This design was run with a modified .lib file in place of the original IHP SG13G2 PDK's. Gate delays, capacitances and power were changed (see the excerpt below), so these are not the results of the original IHP SG13G2. The PDK's .lef, .gds and wire RC files are unchanged.

File: config.mk
export PLATFORM = ihp-sg13g2
export DESIGN_NAME = console_ctrl_flat
export DESIGN_NICKNAME = d
export VERILOG_FILES = /design/src/rtl/console_ctrl_if.sv /design/src/rtl/console_ctrl.sv /design/src/flat_wrapper.sv
export SDC_FILE = /design/constraint.sdc
export NUM_CORES = 1
export LEC_CHECK = 0
export ABC_AREA = 1
export BUFFER_PORTS_ARGS = -buffer_cell sg13g2_buf_2
export CAP_MARGIN = 30
export CORE_UTILIZATION = 42
export DETAILED_ROUTE_END_ITERATION = 12
export GPL_ROUTABILITY_DRIVEN = 0
export LIB_FILES = /design/modified/sg13g2_stdcell_typ_1p20V_25C.lib
export PLACE_DENSITY = 0.71
export SYNTH_ARGS = -nofsm -noshare
export SYNTH_HDL_FRONTEND = slang
export SYNTH_SLANG_ARGS = --single-unit
File: constraint.sdc
create_clock -name px_clk -period 1.6 [get_ports px_clk]
set_input_delay 0.24 -clock px_clk [delete_from_list [all_inputs] [get_ports px_clk]]
set_output_delay 0.24 -clock px_clk [all_outputs]
set_load 0.05 [all_outputs]
File: src/rtl/console_ctrl_if.sv
// Console character/video-RAM bus.
// Groups the character input handshake, the clear request and the
// video RAM write port of console_ctrl.
//   char_i     [7:0]  character code toward the console
//   char_valid        char_i is valid
//   char_ready        console accepts char_i this cycle
//   clear_i           single-cycle request to clear the whole screen
//   we_vram           video RAM write enable
//   addr_wr    [10:0] video RAM write address (row*screenW+col)
//   data_wr    [7:0]  video RAM write data
// master: character source / RAM owner side; slave: console_ctrl.
interface console_ctrl_if;
   logic [7:0]  char_i;
   logic        char_valid;
   logic        char_ready;
   logic        clear_i;
   logic        we_vram;
   logic [10:0] addr_wr;
   logic [7:0]  data_wr;

   modport master (
      output char_i, char_valid, clear_i,
      input  char_ready, we_vram, addr_wr, data_wr
   );

   modport slave (
      input  char_i, char_valid, clear_i,
      output char_ready, we_vram, addr_wr, data_wr
   );
endinterface

File: src/rtl/console_ctrl.sv
// Text console controller: turns a stream of character codes into video
// RAM writes and tracks the cursor. Handles printable text, BS, CR, LF, FF
// (clear), line overflow, row wrap and full-screen clear.
// Ports:
//   px_clk            pixel clock, all state on rising edge
//   rst_n             asynchronous active-low reset
//   bus (slave)       character handshake, clear request, video RAM write
//   cursor_x   [5:0]  cursor column, 0..screenW-1
//   cursor_y   [4:0]  cursor row, 0..screenH-1
//   busy              high whenever the FSM is not IDLE
// Optional feature: define WRAP_CLEAR_EN to blank the new row after every
// newline (LF, line overflow, row wrap). Undefined: newline moves the
// cursor only and the old text stays on screen.
// Write timing: every video RAM write is issued on a clock edge from the
// current state, so a state's writes appear one cycle behind it. CLEAR and
// CLRLINE therefore occupy one extra state cycle after their last write.
module console_ctrl #(
   parameter int unsigned screenW = 40,
   parameter int unsigned screenH = 30
) (
   input  logic            px_clk,
   input  logic            rst_n,
   console_ctrl_if.slave   bus,
   output logic [5:0]      cursor_x,
   output logic [4:0]      cursor_y,
   output logic            busy
);

   localparam int unsigned AW    = 11;
   localparam int unsigned CELLS = screenW * screenH;
   localparam int unsigned CW    = $clog2(CELLS + 1);

   localparam logic [AW-1:0] W_A     = AW'(screenW);
   localparam logic [CW-1:0] W_C     = CW'(screenW);
   localparam logic [CW-1:0] CELLS_C = CW'(CELLS);
   localparam logic [5:0]    COL_MAX = 6'(screenW - 1);
   localparam logic [4:0]    ROW_MAX = 5'(screenH - 1);
   localparam logic [7:0]    BLANK   = 8'h20;

`ifdef WRAP_CLEAR_EN
   localparam bit WRAP_CLEAR = 1'b1;
`else
   localparam bit WRAP_CLEAR = 1'b0;
`endif

   typedef enum logic [1:0] {
      IDLE,
      WRITE,
      CLRLINE,
      CLEAR
   } state_t;

   state_t          state_q, state_d;
   logic [CW-1:0]   cnt_q, cnt_d;
   logic [7:0]      char_q, char_d;
   logic            pend_q, pend_d;
   logic [5:0]      cx_d;
   logic [4:0]      cy_d;
   logic            we_d;
   logic [AW-1:0]   addr_d;
   logic [7:0]      data_d;
   logic            nl;
   logic            go_clear;
   logic [AW-1:0]   row_base;
   logic            print_i;
   logic            print_q;

   assign row_base = AW'(cursor_y) * W_A;
   assign print_i  = (bus.char_i >= 8'h20) && (bus.char_i <= 8'h7E);
   assign print_q  = (char_q >= 8'h20) && (char_q <= 8'h7E);

   // State, cursor and registered outputs.
   always_ff @(posedge px_clk or negedge rst_n) begin
      if (!rst_n) begin
         state_q        <= CLEAR;
         cnt_q          <= '0;
         char_q         <= '0;
         pend_q         <= 1'b0;
         cursor_x       <= '0;
         cursor_y       <= '0;
         bus.we_vram    <= 1'b0;
         bus.addr_wr    <= '0;
         bus.data_wr    <= '0;
         bus.char_ready <= 1'b0;
         busy           <= 1'b1;
      end else begin
         state_q        <= state_d;
         cnt_q          <= cnt_d;
         char_q         <= char_d;
         pend_q         <= pend_d;
         cursor_x       <= cx_d;
         cursor_y       <= cy_d;
         bus.we_vram    <= we_d;
         bus.addr_wr    <= addr_d;
         bus.data_wr    <= data_d;
         bus.char_ready <= (state_d == IDLE) && !pend_d;
         busy           <= (state_d != IDLE);
      end
   end

   // Next-state, cursor and write-port logic.
   always_comb begin
      state_d  = state_q;
      cnt_d    = cnt_q;
      char_d   = char_q;
      pend_d   = pend_q;
      cx_d     = cursor_x;
      cy_d     = cursor_y;
      we_d     = 1'b0;
      addr_d   = bus.addr_wr;
      data_d   = bus.data_wr;
      nl       = 1'b0;
      go_clear = 1'b0;

      case (state_q)
         IDLE: begin
            if (bus.clear_i || pend_q) begin
               // Clear wins over a character offered in the same cycle.
               state_d = CLEAR;
               cnt_d   = '0;
            end else if (bus.char_valid && bus.char_ready) begin
               char_d  = bus.char_i;
               state_d = WRITE;
               // Issue the cell write now so it is visible in the WRITE cycle.
               if (print_i) begin
                  we_d   = 1'b1;
                  addr_d = row_base + AW'(cursor_x);
                  data_d = bus.char_i;
               end else if (bus.char_i == 8'h08 && cursor_x != 6'd0) begin
                  we_d   = 1'b1;
                  addr_d = row_base + AW'(cursor_x - 6'd1);
                  data_d = BLANK;
               end
            end
         end

         WRITE: begin
            pend_d = pend_q | bus.clear_i;
            if (print_q) begin
               if (cursor_x == COL_MAX) nl = 1'b1;
               else                     cx_d = cursor_x + 6'd1;
            end else begin
               case (char_q)
                  8'h08:   if (cursor_x != 6'd0) cx_d = cursor_x - 6'd1;
                  8'h0D:   cx_d = '0;
                  8'h0A:   nl = 1'b1;
                  8'h0C:   go_clear = 1'b1;
                  default: ;
               endcase
            end
            if (nl) begin
               cx_d = '0;
               cy_d = (cursor_y == ROW_MAX) ? 5'd0 : cursor_y + 5'd1;
            end
            cnt_d = '0;
            if (go_clear)              state_d = CLEAR;
            else if (nl && WRAP_CLEAR) state_d = CLRLINE;
            else if (pend_d)           state_d = CLEAR;
            else                       state_d = IDLE;
         end

         CLRLINE: begin
            pend_d = pend_q | bus.clear_i;
            if (cnt_q < W_C) begin
               // cursor_y already holds the new row here.
               we_d   = 1'b1;
               addr_d = row_base + AW'(cnt_q);
               data_d = BLANK;
               cnt_d  = cnt_q + CW'(1);
            end else begin
               cnt_d   = '0;
               state_d = pend_d ? CLEAR : IDLE;
            end
         end

         CLEAR: begin
            pend_d = 1'b0;
            if (cnt_q < CELLS_C) begin
               we_d   = 1'b1;
               addr_d = AW'(cnt_q);
               data_d = BLANK;
               cnt_d  = cnt_q + CW'(1);
            end else begin
               cnt_d   = '0;
               cx_d    = '0;
               cy_d    = '0;
               state_d = IDLE;
            end
         end

         default: begin
            state_d = CLEAR;
            cnt_d   = '0;
         end
      endcase

      // A clear that is being started now is no longer pending.
      if (state_d == CLEAR) pend_d = 1'b0;
   end

endmodule

File: src/flat_wrapper.sv
// flat-port wrapper written by rule: the top's interface ports become plain ports
module console_ctrl_flat 
#(
   parameter int unsigned screenW = 40,
   parameter int unsigned screenH = 30
)
  (px_clk, rst_n, cursor_x, cursor_y, busy, bus_char_i, bus_char_valid, bus_clear_i, bus_char_ready, bus_we_vram, bus_addr_wr, bus_data_wr);
  console_ctrl_if bus_i ();
  input  logic px_clk;
  input  logic rst_n;
  output logic [5:0] cursor_x;
  output logic [4:0] cursor_y;
  output logic busy;
  input wire logic [$bits(bus_i.char_i)-1:0] bus_char_i;
  input wire logic [$bits(bus_i.char_valid)-1:0] bus_char_valid;
  input wire logic [$bits(bus_i.clear_i)-1:0] bus_clear_i;
  output wire logic [$bits(bus_i.char_ready)-1:0] bus_char_ready;
  output wire logic [$bits(bus_i.we_vram)-1:0] bus_we_vram;
  output wire logic [$bits(bus_i.addr_wr)-1:0] bus_addr_wr;
  output wire logic [$bits(bus_i.data_wr)-1:0] bus_data_wr;
  assign bus_i.char_i = bus_char_i;
  assign bus_i.char_valid = bus_char_valid;
  assign bus_i.clear_i = bus_clear_i;
  assign bus_char_ready = bus_i.char_ready;
  assign bus_we_vram = bus_i.we_vram;
  assign bus_addr_wr = bus_i.addr_wr;
  assign bus_data_wr = bus_i.data_wr;
  console_ctrl #(.screenW(screenW), .screenH(screenH)) u_core (.px_clk(px_clk), .rst_n(rst_n), .bus(bus_i), .cursor_x(cursor_x), .cursor_y(cursor_y), .busy(busy));
endmodule
File: ihp-sg13g2_excerpts/config.mk
# Some lines of ihp-sg13g2/config.mk
# The design's config.mk overrides what is set with ?=.
export DONT_USE_CELLS += \
sg13g2_lgcp_1 \
sg13g2_sighold \
sg13g2_slgcp_1 \
sg13g2_dfrbp_2
export IO_PLACER_V ?= Metal2
export IO_PLACER_H ?= Metal3
export CORE_MARGIN ?= 17.5
export PLACE_DENSITY ?= 0.65
export MIN_ROUTING_LAYER    ?= Metal2
export MAX_ROUTING_LAYER    ?= Metal5
File: ihp-sg13g2_excerpts/tech.lef
# Some lines of ihp-sg13g2/lef/sg13g2_tech.lef
LAYER Metal1
  TYPE ROUTING ;
  DIRECTION HORIZONTAL ;
  PITCH 0.42 ;
  WIDTH 0.16 ;
END Metal1
LAYER Metal2
  TYPE ROUTING ;
  DIRECTION VERTICAL ;
  PITCH 0.48 ;
  WIDTH 0.20 ;
END Metal2
LAYER Metal3
  TYPE ROUTING ;
  DIRECTION HORIZONTAL ;
  PITCH 0.42 ;
  WIDTH 0.20 ;
END Metal3
LAYER Metal4
  TYPE ROUTING ;
  DIRECTION VERTICAL ;
  PITCH 0.48 ;
  WIDTH 0.20 ;
END Metal4
LAYER Metal5
  TYPE ROUTING ;
  DIRECTION HORIZONTAL ;
  PITCH 0.42 ;
  WIDTH 0.20 ;
END Metal5
# Some lines of ihp-sg13g2/lef/sg13g2_stdcell.lef
SITE CoreSite
  CLASS CORE ;
  SIZE 0.48 BY 3.78 ;
END CoreSite
File: ihp-sg13g2_excerpts/setRC.tcl
# Some lines of ihp-sg13g2/setRC.tcl
# kohm/um and pF/um, for estimates until the routed wires are extracted.
set_layer_rc -layer Metal2 -resistance 2.53519E-03 -capacitance 1.69121E-04
set_layer_rc -layer Metal3 -resistance 1.54329E-03 -capacitance 1.82832E-04
set_layer_rc -layer Metal4 -resistance 6.31424E-04 -capacitance 1.66454E-04
set_layer_rc -layer Metal5 -resistance 6.84051E-04 -capacitance 8.57431E-05
set_wire_rc -signal -resistance 2.07259E-03 -capacitance 1.73072E-04
set_wire_rc -clock -resistance 2.48603E-03 -capacitance 1.44812E-04
File: ihp-sg13g2_excerpts/modified/cells.lib
/* Modified .lib (not the original IHP SG13G2 values) */
/* Excerpt of the modified library that the flow read. It holds, for a selection of cell families,
   the type with the most total area after synthesis of run 1. Some cells of the worst setup path
   after synthesis of run 1 are included. Some of that path's arcs have their delay table, with only
   the index points near the path's slews and loads. The other tables are samples, cut to their
   first index points. Everything else is left out. */
/* /design/modified/sg13g2_stdcell_typ_1p20V_25C.lib (modified) */
library (sg13g2_stdcell_typ_1p20V_25C) {
  delay_model : table_lookup;
  capacitive_load_unit (1,pf);
  leakage_power_unit : "1pW";
  time_unit : "1ns";
  voltage_unit : "1V";
  nom_voltage : 1.2;
  power_lut_template (POWER_7x7ds1) {
    variable_1 : input_transition_time;
    variable_2 : total_output_net_capacitance;
  }
  lu_table_template (TIMING_DELAY_7x7ds1) {
    variable_1 : input_net_transition;
    variable_2 : total_output_net_capacitance;
  }
  power_lut_template (passive_POWER_7x1ds1) {
    variable_1 : input_transition_time;
  }
  cell (sg13g2_a21oi_1) {
    area : 9.072;
    cell_leakage_power : 156.833;
    pin (Y) {
      direction : "output";
      function : "!((A1*A2)+B1)";
      timing () {
        related_pin : "A2";
        timing_sense : negative_unate;
        timing_type : combinational;
        cell_fall (TIMING_DELAY_7x7ds1) {
          index_1 ("0.0186, 0.0966, 0.174");
          index_2 ("0.001, 0.0234, 0.039");
          values ( \
            "0.031483, 0.099535, 0.145622", \
            "0.0522181, 0.12642, 0.172889", \
            "0.0658482, 0.149705, 0.198045" \
          );
        }
      }
    }
    pin (A1) {
      direction : "input";
      capacitance : 0.00349615;
    }
    pin (A2) {
      direction : "input";
      capacitance : 0.00353741;
    }
    pin (B1) {
      direction : "input";
      capacitance : 0.00333882;
    }
  }
  cell (sg13g2_and2_1) {
    area : 9.072;
    cell_leakage_power : 207.791;
    pin (X) {
      direction : "output";
      function : "(A*B)";
    }
    pin (A) {
      direction : "input";
      capacitance : 0.00236458;
    }
    pin (B) {
      direction : "input";
      capacitance : 0.00235859;
    }
  }
  cell (sg13g2_and3_2) {
    area : 12.7008;
    pin (X) {
      direction : "output";
      function : "(A*B*C)";
      timing () {
        related_pin : "B";
        timing_sense : positive_unate;
        timing_type : combinational;
        cell_rise (TIMING_DELAY_7x7ds1) {
          index_1 ("0.0186, 0.0966");
          index_2 ("0.001, 0.0468, 0.078");
          values ( \
            "0.0968752, 0.168035, 0.204219", \
            "0.122867, 0.194345, 0.230714" \
          );
        }
      }
    }
    pin (A) {
      direction : "input";
      capacitance : 0.00237565;
    }
    pin (B) {
      direction : "input";
      capacitance : 0.00234728;
    }
    pin (C) {
      direction : "input";
      capacitance : 0.00235089;
    }
  }
  cell (sg13g2_buf_1) {
    area : 7.2576;
    cell_leakage_power : 153.341;
    pin (X) {
      direction : "output";
      function : "A";
      timing () {
        related_pin : "A";
        timing_sense : positive_unate;
        timing_type : combinational;
        cell_rise (TIMING_DELAY_7x7ds1) {
          index_1 ("0.0186, 0.0966");
          index_2 ("0.001, 0.0234");
          values ( \
            "0.0437368, 0.101477", \
            "0.0730174, 0.131321" \
          );
        }
      }
    }
    pin (A) {
      direction : "input";
      capacitance : 0.00255763;
    }
  }
  cell (sg13g2_dfrbpq_1) {
    area : 48.9888;
    cell_leakage_power : 1194.61;
    pin (Q) {
      direction : "output";
      function : "IQ";
      timing () {
        related_pin : "CLK";
        timing_sense : non_unate;
        timing_type : rising_edge;
        cell_fall (TIMING_DELAY_7x7ds1) {
          index_1 ("0.0186, 0.0966, 0.174");
          index_2 ("0.0648, 0.108");
          values ( \
            "0.312893, 0.412311", \
            "0.352249, 0.45151", \
            "0.378455, 0.477713" \
          );
        }
      }
    }
    pin (CLK) {
      direction : "input";
      capacitance : 0.00293586;
      internal_power () {
        rise_power (passive_POWER_7x1ds1) {
          index_1 ("0.0186, 0.0966");
          values ( \
            "0.012041, 0.0116199" \
          );
        }
      }
    }
    pin (D) {
      direction : "input";
      capacitance : 0.0015048;
    }
    pin (RESET_B) {
      direction : "input";
      capacitance : 0.00539186;
    }
    ff (IQ,IQN) {
      clear : "RESET_B'";
      clocked_on : "CLK";
      next_state : "D";
    }
  }
  cell (sg13g2_inv_1) {
    area : 5.4432;
    cell_leakage_power : 126.006;
    pin (Y) {
      direction : "output";
      function : "!(A)";
    }
    pin (A) {
      direction : "input";
      capacitance : 0.00286745;
    }
  }
  cell (sg13g2_inv_2) {
    area : 7.2576;
    pin (Y) {
      direction : "output";
      function : "!(A)";
      timing () {
        related_pin : "A";
        timing_sense : negative_unate;
        timing_type : combinational;
        cell_rise (TIMING_DELAY_7x7ds1) {
          index_1 ("0.174, 0.3294, 0.6408");
          index_2 ("0.001, 0.0468");
          values ( \
            "0.0293418, 0.113675", \
            "0.0358368, 0.150582", \
            "0.0431419, 0.203811" \
          );
        }
      }
    }
    pin (A) {
      direction : "input";
      capacitance : 0.00567488;
    }
  }
  cell (sg13g2_mux2_1) {
    area : 18.144;
    cell_leakage_power : 477.898;
    pin (X) {
      direction : "output";
      function : "(!S*A0)+(S*A1)";
      timing () {
        related_pin : "A0";
        timing_sense : positive_unate;
        timing_type : combinational;
        cell_rise (TIMING_DELAY_7x7ds1) {
          index_1 ("0.0186, 0.0966");
          index_2 ("0.001, 0.0234, 0.039");
          values ( \
            "0.0909821, 0.172309, 0.223429", \
            "0.13188, 0.213591, 0.264821" \
          );
        }
      }
    }
    pin (A0) {
      direction : "input";
      capacitance : 0.00286397;
    }
    pin (A1) {
      direction : "input";
      capacitance : 0.00297115;
    }
    pin (S) {
      direction : "input";
      capacitance : 0.00520182;
    }
  }
  cell (sg13g2_nand2_1) {
    area : 7.2576;
    cell_leakage_power : 144.617;
    pin (Y) {
      direction : "output";
      function : "!(A*B)";
    }
    pin (A) {
      direction : "input";
      capacitance : 0.00352083;
    }
    pin (B) {
      direction : "input";
      capacitance : 0.00363331;
    }
  }
  cell (sg13g2_nand2_2) {
    area : 10.8864;
    pin (Y) {
      direction : "output";
      function : "!(A*B)";
      timing () {
        related_pin : "A";
        timing_sense : negative_unate;
        timing_type : combinational;
        cell_fall (TIMING_DELAY_7x7ds1) {
          index_1 ("0.0186, 0.0966");
          index_2 ("0.001, 0.0468");
          values ( \
            "0.0283142, 0.131057", \
            "0.0496375, 0.173283" \
          );
        }
      }
    }
    pin (A) {
      direction : "input";
      capacitance : 0.00682178;
    }
    pin (B) {
      direction : "input";
      capacitance : 0.00697002;
    }
  }
  cell (sg13g2_nor2_1) {
    area : 7.2576;
    cell_leakage_power : 139.311;
    pin (Y) {
      direction : "output";
      function : "!(A+B)";
      internal_power () {
        related_pin : "B";
        rise_power (POWER_7x7ds1) {
          index_1 ("0.0186, 0.0966");
          index_2 ("0.001, 0.0234, 0.039");
          values ( \
            "0.00206115, 0.00244667, 0.00244898", \
            "0.00198418, 0.00221294, 0.00224572" \
          );
        }
      }
    }
    pin (A) {
      direction : "input";
      capacitance : 0.00416573;
    }
    pin (B) {
      direction : "input";
      capacitance : 0.00399911;
    }
  }
  cell (sg13g2_nor2_2) {
    area : 10.8864;
    pin (Y) {
      direction : "output";
      function : "!(A+B)";
      timing () {
        related_pin : "B";
        timing_sense : negative_unate;
        timing_type : combinational;
        cell_rise (TIMING_DELAY_7x7ds1) {
          index_1 ("0.0186, 0.0966");
          index_2 ("0.001, 0.0234");
          values ( \
            "0.0369625, 0.118187", \
            "0.061386, 0.158558" \
          );
        }
      }
    }
    pin (A) {
      direction : "input";
      capacitance : 0.00795055;
    }
    pin (B) {
      direction : "input";
      capacitance : 0.00767792;
    }
  }
  cell (sg13g2_o21ai_1) {
    area : 9.072;
    cell_leakage_power : 178.562;
    pin (Y) {
      direction : "output";
      function : "!((A1+A2)*B1)";
      timing () {
        related_pin : "A1";
        timing_sense : negative_unate;
        timing_type : combinational;
        cell_rise (TIMING_DELAY_7x7ds1) {
          index_1 ("0.0186, 0.0966");
          index_2 ("0.001, 0.0234");
          values ( \
            "0.0501311, 0.16772", \
            "0.0715112, 0.192024" \
          );
        }
      }
      internal_power () {
        related_pin : "B1";
        rise_power (POWER_7x7ds1) {
          index_1 ("0.0186, 0.0966, 0.174");
          index_2 ("0.001, 0.0234, 0.039");
          values ( \
            "0.00236481, 0.00308194, 0.00307129", \
            "0.00215065, 0.00275236, 0.00280677", \
            "0.0023577, 0.00255036, 0.00274077" \
          );
        }
      }
    }
    pin (A1) {
      direction : "input";
      capacitance : 0.003911;
    }
    pin (A2) {
      direction : "input";
      capacitance : 0.0038751;
    }
    pin (B1) {
      direction : "input";
      capacitance : 0.00372317;
    }
  }
  cell (sg13g2_or2_1) {
    area : 9.072;
    cell_leakage_power : 199.917;
    pin (X) {
      direction : "output";
      function : "(A+B)";
      timing () {
        related_pin : "B";
        timing_sense : positive_unate;
        timing_type : combinational;
        cell_rise (TIMING_DELAY_7x7ds1) {
          index_1 ("0.0186, 0.0966");
          index_2 ("0.001, 0.0234");
          values ( \
            "0.0380992, 0.0860057", \
            "0.0630462, 0.111462" \
          );
        }
      }
    }
    pin (A) {
      direction : "input";
      capacitance : 0.0033575;
    }
    pin (B) {
      direction : "input";
      capacitance : 0.00312408;
    }
  }
  cell (sg13g2_tielo) {
    area : 7.2576;
    cell_leakage_power : 89.0859;
    pin (L_LO) {
      direction : "output";
      function : "0";
    }
  }
  cell (sg13g2_xnor2_1) {
    area : 14.5152;
    cell_leakage_power : 508.342;
    pin (Y) {
      direction : "output";
      function : "!(A^B)";
      timing () {
        related_pin : "B";
        timing_sense : non_unate;
        timing_type : combinational;
        cell_fall (TIMING_DELAY_7x7ds1) {
          index_1 ("0.0186, 0.0966");
          index_2 ("0.001, 0.0234");
          values ( \
            "0.0354614, 0.11649", \
            "0.057401, 0.147532" \
          );
        }
      }
    }
    pin (A) {
      direction : "input";
      capacitance : 0.00539692;
    }
    pin (B) {
      direction : "input";
      capacitance : 0.00488478;
    }
  }
}
The following results are with the modified .lib, not the original.
Use of the excerpt's cells after synthesis of run 1
{"cell_type": "dfrbpq_1", "n": 54, "total_area_um2": 2645.4}
{"cell_type": "o21ai_1", "n": 43, "total_area_um2": 390.1}
{"cell_type": "nor2_1", "n": 50, "total_area_um2": 362.9}
{"cell_type": "a21oi_1", "n": 38, "total_area_um2": 344.7}
{"cell_type": "inv_1", "n": 57, "total_area_um2": 310.3}
{"cell_type": "nand2_1", "n": 33, "total_area_um2": 239.5}
{"cell_type": "xnor2_1", "n": 14, "total_area_um2": 203.2}
{"cell_type": "and2_1", "n": 13, "total_area_um2": 117.9}
{"cell_type": "mux2_1", "n": 6, "total_area_um2": 108.9}
{"cell_type": "nor2_2", "n": 7, "total_area_um2": 76.2}
{"cell_type": "inv_2", "n": 7, "total_area_um2": 50.8}
{"cell_type": "buf_1", "n": 6, "total_area_um2": 43.5}
{"cell_type": "or2_1", "n": 3, "total_area_um2": 27.2}
{"cell_type": "nand2_2", "n": 2, "total_area_um2": 21.8}
{"cell_type": "and3_2", "n": 1, "total_area_um2": 12.7}
{"cell_type": "tielo", "n": 1, "total_area_um2": 7.3}
{"cell_type": "other types (18)", "n": 84, "total_area_um2": 934.1}
{"cell_type": "total", "n": 419, "total_area_um2": 5896.5}

Cell delays on the worst setup path before layout of run 1
No wires, ideal clock.
{"block": "synth_launch", "kind": "register to register", "launch_clock_arrival_ns": 0.0000}
{"cell_type": "dfrbpq_1", "pins": "CLK->Q", "edges": "rise->fall", "input_transition_ns": 0.0000, "output_load_pF": 0.0671, "arc_delay_ns": 0.3089}
{"cell_type": "inv_2", "pins": "A->Y", "edges": "fall->rise", "input_transition_ns": 0.2174, "output_load_pF": 0.0175, "arc_delay_ns": 0.0647}
{"cell_type": "and3_2", "pins": "B->X", "edges": "rise->rise", "input_transition_ns": 0.0535, "output_load_pF": 0.0104, "arc_delay_ns": 0.1231}
{"cell_type": "nand2_2", "pins": "A->Y", "edges": "rise->fall", "input_transition_ns": 0.0387, "output_load_pF": 0.0190, "arc_delay_ns": 0.0762}
{"cell_type": "nor2_2", "pins": "B->Y", "edges": "fall->rise", "input_transition_ns": 0.0714, "output_load_pF": 0.0133, "arc_delay_ns": 0.1039}
{"cell_type": "a21oi_2", "pins": "A1->Y", "edges": "rise->fall", "input_transition_ns": 0.1175, "output_load_pF": 0.0129, "arc_delay_ns": 0.0711}
{"cell_type": "a21oi_2", "pins": "A1->Y", "edges": "fall->rise", "input_transition_ns": 0.0516, "output_load_pF": 0.0085, "arc_delay_ns": 0.0546}
{"cell_type": "xnor2_1", "pins": "B->Y", "edges": "rise->fall", "input_transition_ns": 0.0470, "output_load_pF": 0.0108, "arc_delay_ns": 0.0804}
{"cell_type": "o21ai_1", "pins": "A1->Y", "edges": "fall->rise", "input_transition_ns": 0.0778, "output_load_pF": 0.0142, "arc_delay_ns": 0.1372}
{"cell_type": "a21oi_2", "pins": "A1->Y", "edges": "rise->fall", "input_transition_ns": 0.1326, "output_load_pF": 0.0085, "arc_delay_ns": 0.0659}
{"cell_type": "o21ai_1", "pins": "A2->Y", "edges": "fall->rise", "input_transition_ns": 0.0454, "output_load_pF": 0.0117, "arc_delay_ns": 0.1087}
{"cell_type": "a21oi_2", "pins": "A1->Y", "edges": "rise->fall", "input_transition_ns": 0.1139, "output_load_pF": 0.0085, "arc_delay_ns": 0.0624}
{"cell_type": "o21ai_1", "pins": "A2->Y", "edges": "fall->rise", "input_transition_ns": 0.0431, "output_load_pF": 0.0067, "arc_delay_ns": 0.0811}
{"cell_type": "or2_1", "pins": "B->X", "edges": "rise->rise", "input_transition_ns": 0.0783, "output_load_pF": 0.0036, "arc_delay_ns": 0.0628}
{"cell_type": "a21oi_1", "pins": "A2->Y", "edges": "rise->fall", "input_transition_ns": 0.0202, "output_load_pF": 0.0030, "arc_delay_ns": 0.0382}
{"cell_type": "or2_1", "pins": "B->X", "edges": "fall->fall", "input_transition_ns": 0.0312, "output_load_pF": 0.0015, "arc_delay_ns": 0.0676}
{"block": "synth_capture", "arrival_ns": 1.5066, "required_ns": 1.4785, "setup_slack_ns": -0.0281}

The following results are with the modified .lib, not the original.
==> metrics, run 1 <==
DIE AREA around 24000 um2; most frequent cells in the layout buf_1 (74), inv_1 (55), buf_2 (50); vias in the first global route 3030; FF-to-FF setup slack about 0.014 ns; # Taps 0; total number of H-tree levels 3; Final Skew 0.00901 ns; arrival time worst endpoint 1.68 ns; Clock Sinks 54; Max Buffers Root-to-Sink 2; worst min path class input port to register; WHS Endpoint u_core.char_q[7]; syn_area_per_cell ~14 um2; Metal2 track demand over resource roughly 18%; RSZ-0062 raised after global routing yes; pins over their fanout limit 0; die height 153 um; power per cell area between 800 and 900 nW/um2; Via Count around 3200; global-route wire length before repair 18.8 mm; R2R Path End u_core.bus.addr_wr[10]; Synth Register Bits between 50 and 60; leak pwr between 600 and 700 nW; n_diodes 0; Top Usage Layer GRT Metal2; Slew @ Worst Pin 0.304 ns; fraction of layout cells with a size suffix above 1 a little under a fifth; syn_nets approximately 430; TritonCTS clock tree done; Metal3 Use GR between 10% and 20%; Metal4 Use GR less than 1%; crit end category register; Cell Area, Synth approximately 5900 um2; core area 13400 um2; synth unique cells 34; post-synth top area share 44.9%; Hold Vio Cnt, Final 0; sequential element share of the synthesized area between 40% and 50%; critical path required time about 1.7 ns; final worst slack about 0.014 ns; Die W ~150 um; Tcrit/Tclk final ~99%; Tmin final around 1.6 ns; Crit Path Class register to register; DR pass1 iterations 4; status complete, no violations; worst-path maximum fanout 6; DP HPWL 9.73 mm; Pwr Total ~6.3 mW; fillcell total a little under 800; crit start category register; vias per cell just under 6; max cap viols 0; R2R Path Start u_core.state_q[0]; Setup violations, final 0; starting density of the core roughly 44%; worst reg-to-reg path cell count 15; drt first-iter violations 173; relative slew slack 87.9%; clock-pin slew on the worst setup and hold paths 0.05 ns; # IOs 45; hold path start bus_char_i[7]; Finished Layout Cells approximately 550; worst-skew pair later-pin latency 0.21 ns; largest net degree at the start of global routing 9; CTS root buf buf_4; Residual DRC 0; placed cell areas between 6000 and 7000 um2; Synth Warn # 1; Finished Cell Area a little over 7000 um2; Worst IR Drop VDD 0.00978 V; row count 30; Placed Instances about 510; dominant cells by area after synthesis dfrbpq_1 (45%), o21ai_1 (6.6%), nor2_1 (6.2%); final wirelength roughly 12 mm; cts hold-fix bufs 0; initial antenna violation count 0; GRT overflow 0; Cells on Worst Hold Path 3; final antenna-violating net count 0; area grow syn2layout 19.4%; routed length per instance about 22 um; Total GRT Usage slightly below 7%; Final nets 554; Mapped Cells 419; ys flop type dfrbpq_1; Inserted Clock Buffers 9; port bufs 43; Slew Viols, Final 0; commonest non-fill, non-tap cell in the layout buf_1; largest area contributor in the netlist dfrbpq_1; pre-CTS WS -0.00226 ns; fmax 0.630 GHz
[synth_stat cells (6+ instances only)]
master	n
o21ai_1	43
nor2_2	7
nand2_1	33
xnor2_1	14
inv_1	57
nor3_1	14
buf_1	6
mux2_1	6
nor2_1	50
inv_2	7
a22oi_1	9
and2_1	13
dfrbpq_1	54
a21oi_2	6
nand3_1	18
a21oi_1	38
[sequential cells by signal (all words and copies together) (netlist names)]
register and cells:
u_core.bus.addr_wr 11, u_core.bus.char_ready 1, u_core.bus.data_wr 7, u_core.bus.we_vram 1, u_core.busy 1, u_core.char_q 8, u_core.cnt_q 11, u_core.cursor_x 6
u_core.cursor_y 5, u_core.pend_q 1, u_core.state_q 2
[per-stage QoR]
stage                     hold slack (ns)  TNS [ns]  util (%)
final                               0.208         0      52.6
after global routing                0.189    -0.318      52.6
after CTS                           0.199         0      51.1
after detailed placement            0.271  -0.00226      49.7
after global placement              0.263         0      49.7
after floorplan                     0.267         0         -
[what timing repair did]
item | in CTS | in global routing
gates resized for setup | 0 | 12
endpoints found under the setup margin | 0 | 17
setup buffers | 0 | 22
[per-layer routing]
layer | up-vias | routed length, um
Metal1 | 1688 | -
Metal2 | 1456 | 6460
Metal3 | 76 | 5370
Metal4 | 2 | 414
Metal5 | - | 13
[worst max path at each step]
stage	startpoint	slack [ns]	end	cells past startpoint
6_report	u_core.state_q[0]	0.01	u_core.bus.addr_wr[10]	15
5_1_grt	u_core.cnt_q[1]	-0.07	u_core.cnt_q[8]	12
4_1_cts	u_core.cursor_x[2]	0.02	u_core.bus.addr_wr[10]	15
3_5_place_dp	bus_char_i[6]	-0.002	u_core.bus.addr_wr[10]	15
3_3_place_gp	bus_char_i[6]	0.06	u_core.bus.addr_wr[10]	15
2_1_floorplan	u_core.cursor_x[3]	0.004	u_core.bus.addr_wr[10]	16
[where the power goes]
part	internal [mW]	switching [mW]	total, mW
Sequential	2.62	0.204	2.83
Combinational	1.07	1.79	2.86
Clock	0.286	0.315	0.601
Total	3.98	2.31	6.29
[layout make-up]
cell class	instances	area [um2]	area share, %
Tie cell	1	7.26	0.103
Multi-Input combinational cell	291	2820	40.1
Clock buffer	16	185	2.63
Inverter	66	397	5.64
Timing Repair Buffer	119	974	13.8
Sequential cell	54	2660	37.7
[critical path, cell delays in order, from the launching register on]
cell and delay (ns):
dfrbpq_1 0.26, inv_4 0.04, nor2_2 0.15, buf_1 0.11, a21oi_1 0.03, a21oi_1 0.08, or2_1 0.07, a21oi_1 0.05
o21ai_1 0.12, a21oi_2 0.07, o21ai_1 0.11, a21oi_2 0.07, o21ai_1 0.11, or2_1 0.08, a21oi_1 0.04, or2_1 0.07
[cells by family (layout without fill, tap and decap cells)]
kind of cell / count (synthesis) / count (layout) / synth area share [%]
muxes: 6 / 6 / 1.85
buffers and inverters: 73 / 201 / 7.39
DFF: 54 / 54 / 44.9
AOI/OAI and AO/OA: 100 / 100 / 16.5
other: 1 / 1 / 0.123
and+or+nand+nor: 167 / 167 / 24.8
xor gates and xnor gates: 18 / 18 / 4.43
No activity file was read; power rests on OpenSTA's default activity.
==> inputs of run 2 (changes only) <==
--- a/config.mk
+++ b/config.mk
@@ -5,14 +5,13 @@
 export SDC_FILE = /design/constraint.sdc
 export NUM_CORES = 1
 export LEC_CHECK = 0
-export ABC_AREA = 1
 export BUFFER_PORTS_ARGS = -buffer_cell sg13g2_buf_2
 export CAP_MARGIN = 30
 export CORE_UTILIZATION = 42
 export DETAILED_ROUTE_END_ITERATION = 12
 export GPL_ROUTABILITY_DRIVEN = 0
 export LIB_FILES = /design/modified/sg13g2_stdcell_typ_1p20V_25C.lib
-export PLACE_DENSITY = 0.71
+export PLACE_DENSITY_LB_ADDON = 0.3
 export SYNTH_ARGS = -nofsm -noshare
 export SYNTH_HDL_FRONTEND = slang
 export SYNTH_SLANG_ARGS = --single-unit
The following results are with the modified .lib, not the original.
==> metrics, run 2 <==
worst-skew pair later-pin latency 0.21 ns; Crit Path Class register to register; worst-path maximum fanout 4; syn_area_per_cell around 14 um2; largest net degree at the start of global routing 9; Commonest cells post-synth o21ai_1 (69), dfrbpq_1 (54), nand2_1 (39); routed length per instance between 20 and 25 um; # IOs 45; port bufs 43; Worst path max stage delay 0.22 ns; Finished Layout Cells 650; vias per cell slightly above 6; total number of H-tree levels 3; failing checks negative setup slack; Synth Warn # 1; crit path cell chain nor4_2 -> nor3_1 -> a21o_1 -> buf_1 -> nor3_2 -> nand2_1 -> a22oi_1 -> a22oi_1 -> a21oi_2 -> buf_2 -> mux2_1 -> a221oi_1 -> a22oi_1; DIE AREA ~26000 um2; Mapped Cells a little under 500; Placed Instances about 620; relative slew slack 88.2%; Residual DRC 0; post-synth top area share between 30% and 40%; starting density of the core between 40% and 50%; largest registers u_core.bus.addr_wr x11, u_core.cnt_q x11, u_core.char_q x8; TNS Setup -0.485 ns; row count 33; cts hold-fix bufs 0; leak pwr ~800 nW; Metal4 Wirelength ~620 um; RSZ-0062 raised after global routing yes; worst min path class input port to register; max cap viols 0; final worst slack -0.156 ns; WL Metal2 between 7 and 8 mm; Final nets between 600 and 700; Slew Viols, Final 0; arrival time worst endpoint ~1.8 ns; Clock Sinks 54; sequential element share of the synthesized area about two fifths; clock-pin slew on the worst setup and hold paths about 0.05 ns; syn_nets 500; DR pass1 iterations 4; Pwr Total 5.98 mW; most frequent cells in the layout buf_1 (129), o21ai_1 (69), buf_2 (65); vias in the first global route 3951; power per cell area 717 nW/um2; Slew @ Worst Pin roughly 0.30 ns; crit end category register; area grow syn2layout 22.6%; largest area contributor in the netlist dfrbpq_1; # Taps 0; CTS root buf buf_4; fillcell total a little over 900; initial antenna violation count 0; Max Buffers Root-to-Sink 2; most common cell in the netlist o21ai_1; CP most frequent cell a22oi_1; synth unique cells 31; n_diodes 0; fraction of layout cells with a size suffix above 1 between 10% and 20%; die height ~160 um; critical path required time approximately 1.7 ns; Hold Vio Cnt, Final 0; TritonCTS clock tree done; final hold slack 0.211 ns; final wirelength 15.0 mm; dominant cells by area after synthesis dfrbpq_1 (39%), o21ai_1 (9.2%), mux2_1 (5.3%); final cell utilization of the core a little over half; DR WL Metal3 roughly 6.4 mm; ys flop type dfrbpq_1; Crit path max-delay family compound AO/OA/AOI/OAI gates; Tmin final 1.76 ns; final antenna-violating net count 0; global-route wire length before repair 23.9 mm; core area 15800 um2; CP Buf/Inv Count 2; crit start category register; GRT overflow 0; slowest CP cell dfrbpq_2; Finished Cell Area 8340 um2; Final Skew between 0.009 and 0.01 ns; Inserted Clock Buffers 9; placed cell areas 7910 um2; status finished, violations left; Total GRT Usage under 10%; Synth Register Bits between 50 and 60; drt first-iter violations between 150 and 200; Cell Area, Synth around 7000 um2; Tcrit/Tclk final 110%; Via Count just over 4000; fmax about 0.57 GHz; Worst IR Drop VDD approximately 0.0095 V; pre-CTS WS -0.256 ns; Setup violations, final 5; Die W about 160 um; DP HPWL roughly 12 mm; pins over their fanout limit 0; commonest non-fill, non-tap cell in the layout buf_1
-- run 2: where the power goes --
group,total (mW),internal [mW],switching [mW]
Sequential,2.62,2.46,0.157
Combinational,2.74,1.08,1.66
Clock,0.625,0.286,0.338
Total,5.98,3.83,2.15
-- run 2: final timing paths --
path                            depth (start not counted)                     to  slack [ns]                  start
worst min-delay path                                    3          u_core.pend_q        0.21            bus_clear_i
worst max register to register                         13  u_core.bus.addr_wr[8]       -0.16     u_core.cursor_x[1]
worst min register to register                          2  u_core.bus.data_wr[4]        0.29  u_core.bus.data_wr[4]
max in group asynchronous                               4       u_core.char_q[7]        0.83                  rst_n
min in group asynchronous                               1        u_core.cnt_q[8]        0.26                  rst_n
worst max-delay path                                   13  u_core.bus.addr_wr[8]       -0.16     u_core.cursor_x[1]
-- run 2: kinds of logic after synthesis --
kind of cell	share of synthesized area, %
AND/OR/NAND/NOR	25.4
multiplexers	5.33
other	0.107
XOR/XNOR	3.41
buffers and inverters	7.23
flip-flops	38.9
AO/OA/AOI/OAI	19.6
-- run 2: metal layers --
metal   track usage (%)  share of wire (%)  vias to the layer above
Metal4           0.0173                4.2                        2
Metal5                0              0.073                        -
Metal2             19.8                 53                     1826
Metal1                -                  -                     2075
Metal3             11.8                 43                      123
-- run 2: final cells by class --
type                    instances  area [um2]  share of cell area, %
clock buffers                  16         185                   2.22
inverters                      27         149                   1.78
multi-input cells             361        3790                   45.5
flip-flops and latches         54        2660                   31.9
tie cells                       1        7.26                 0.0870
repair buffers                191        1550                   18.6
-- run 2: repair_timing --
| item | 4_1_cts | 5_1_grt |
|---|---|---|
| gates resized for setup | 5 | 22 |
| endpoints found under the hold margin | 0 | 0 |
| pin swaps | 16 | 23 |
| setup buffers | 6 | 11 |
| setup endpoints to repair | 5 | 29 |
-- run 2: worst reg2reg max path, delay by kind of cell (launching register included) --
kind / cells / stage delay, ns
flip-flops: 1 / 0.22
AO/OA/AOI/OAI: 6 / 0.53
multiplexers: 1 / 0.19
buffers and inverters: 2 / 0.17
AND/OR/NAND/NOR: 4 / 0.52
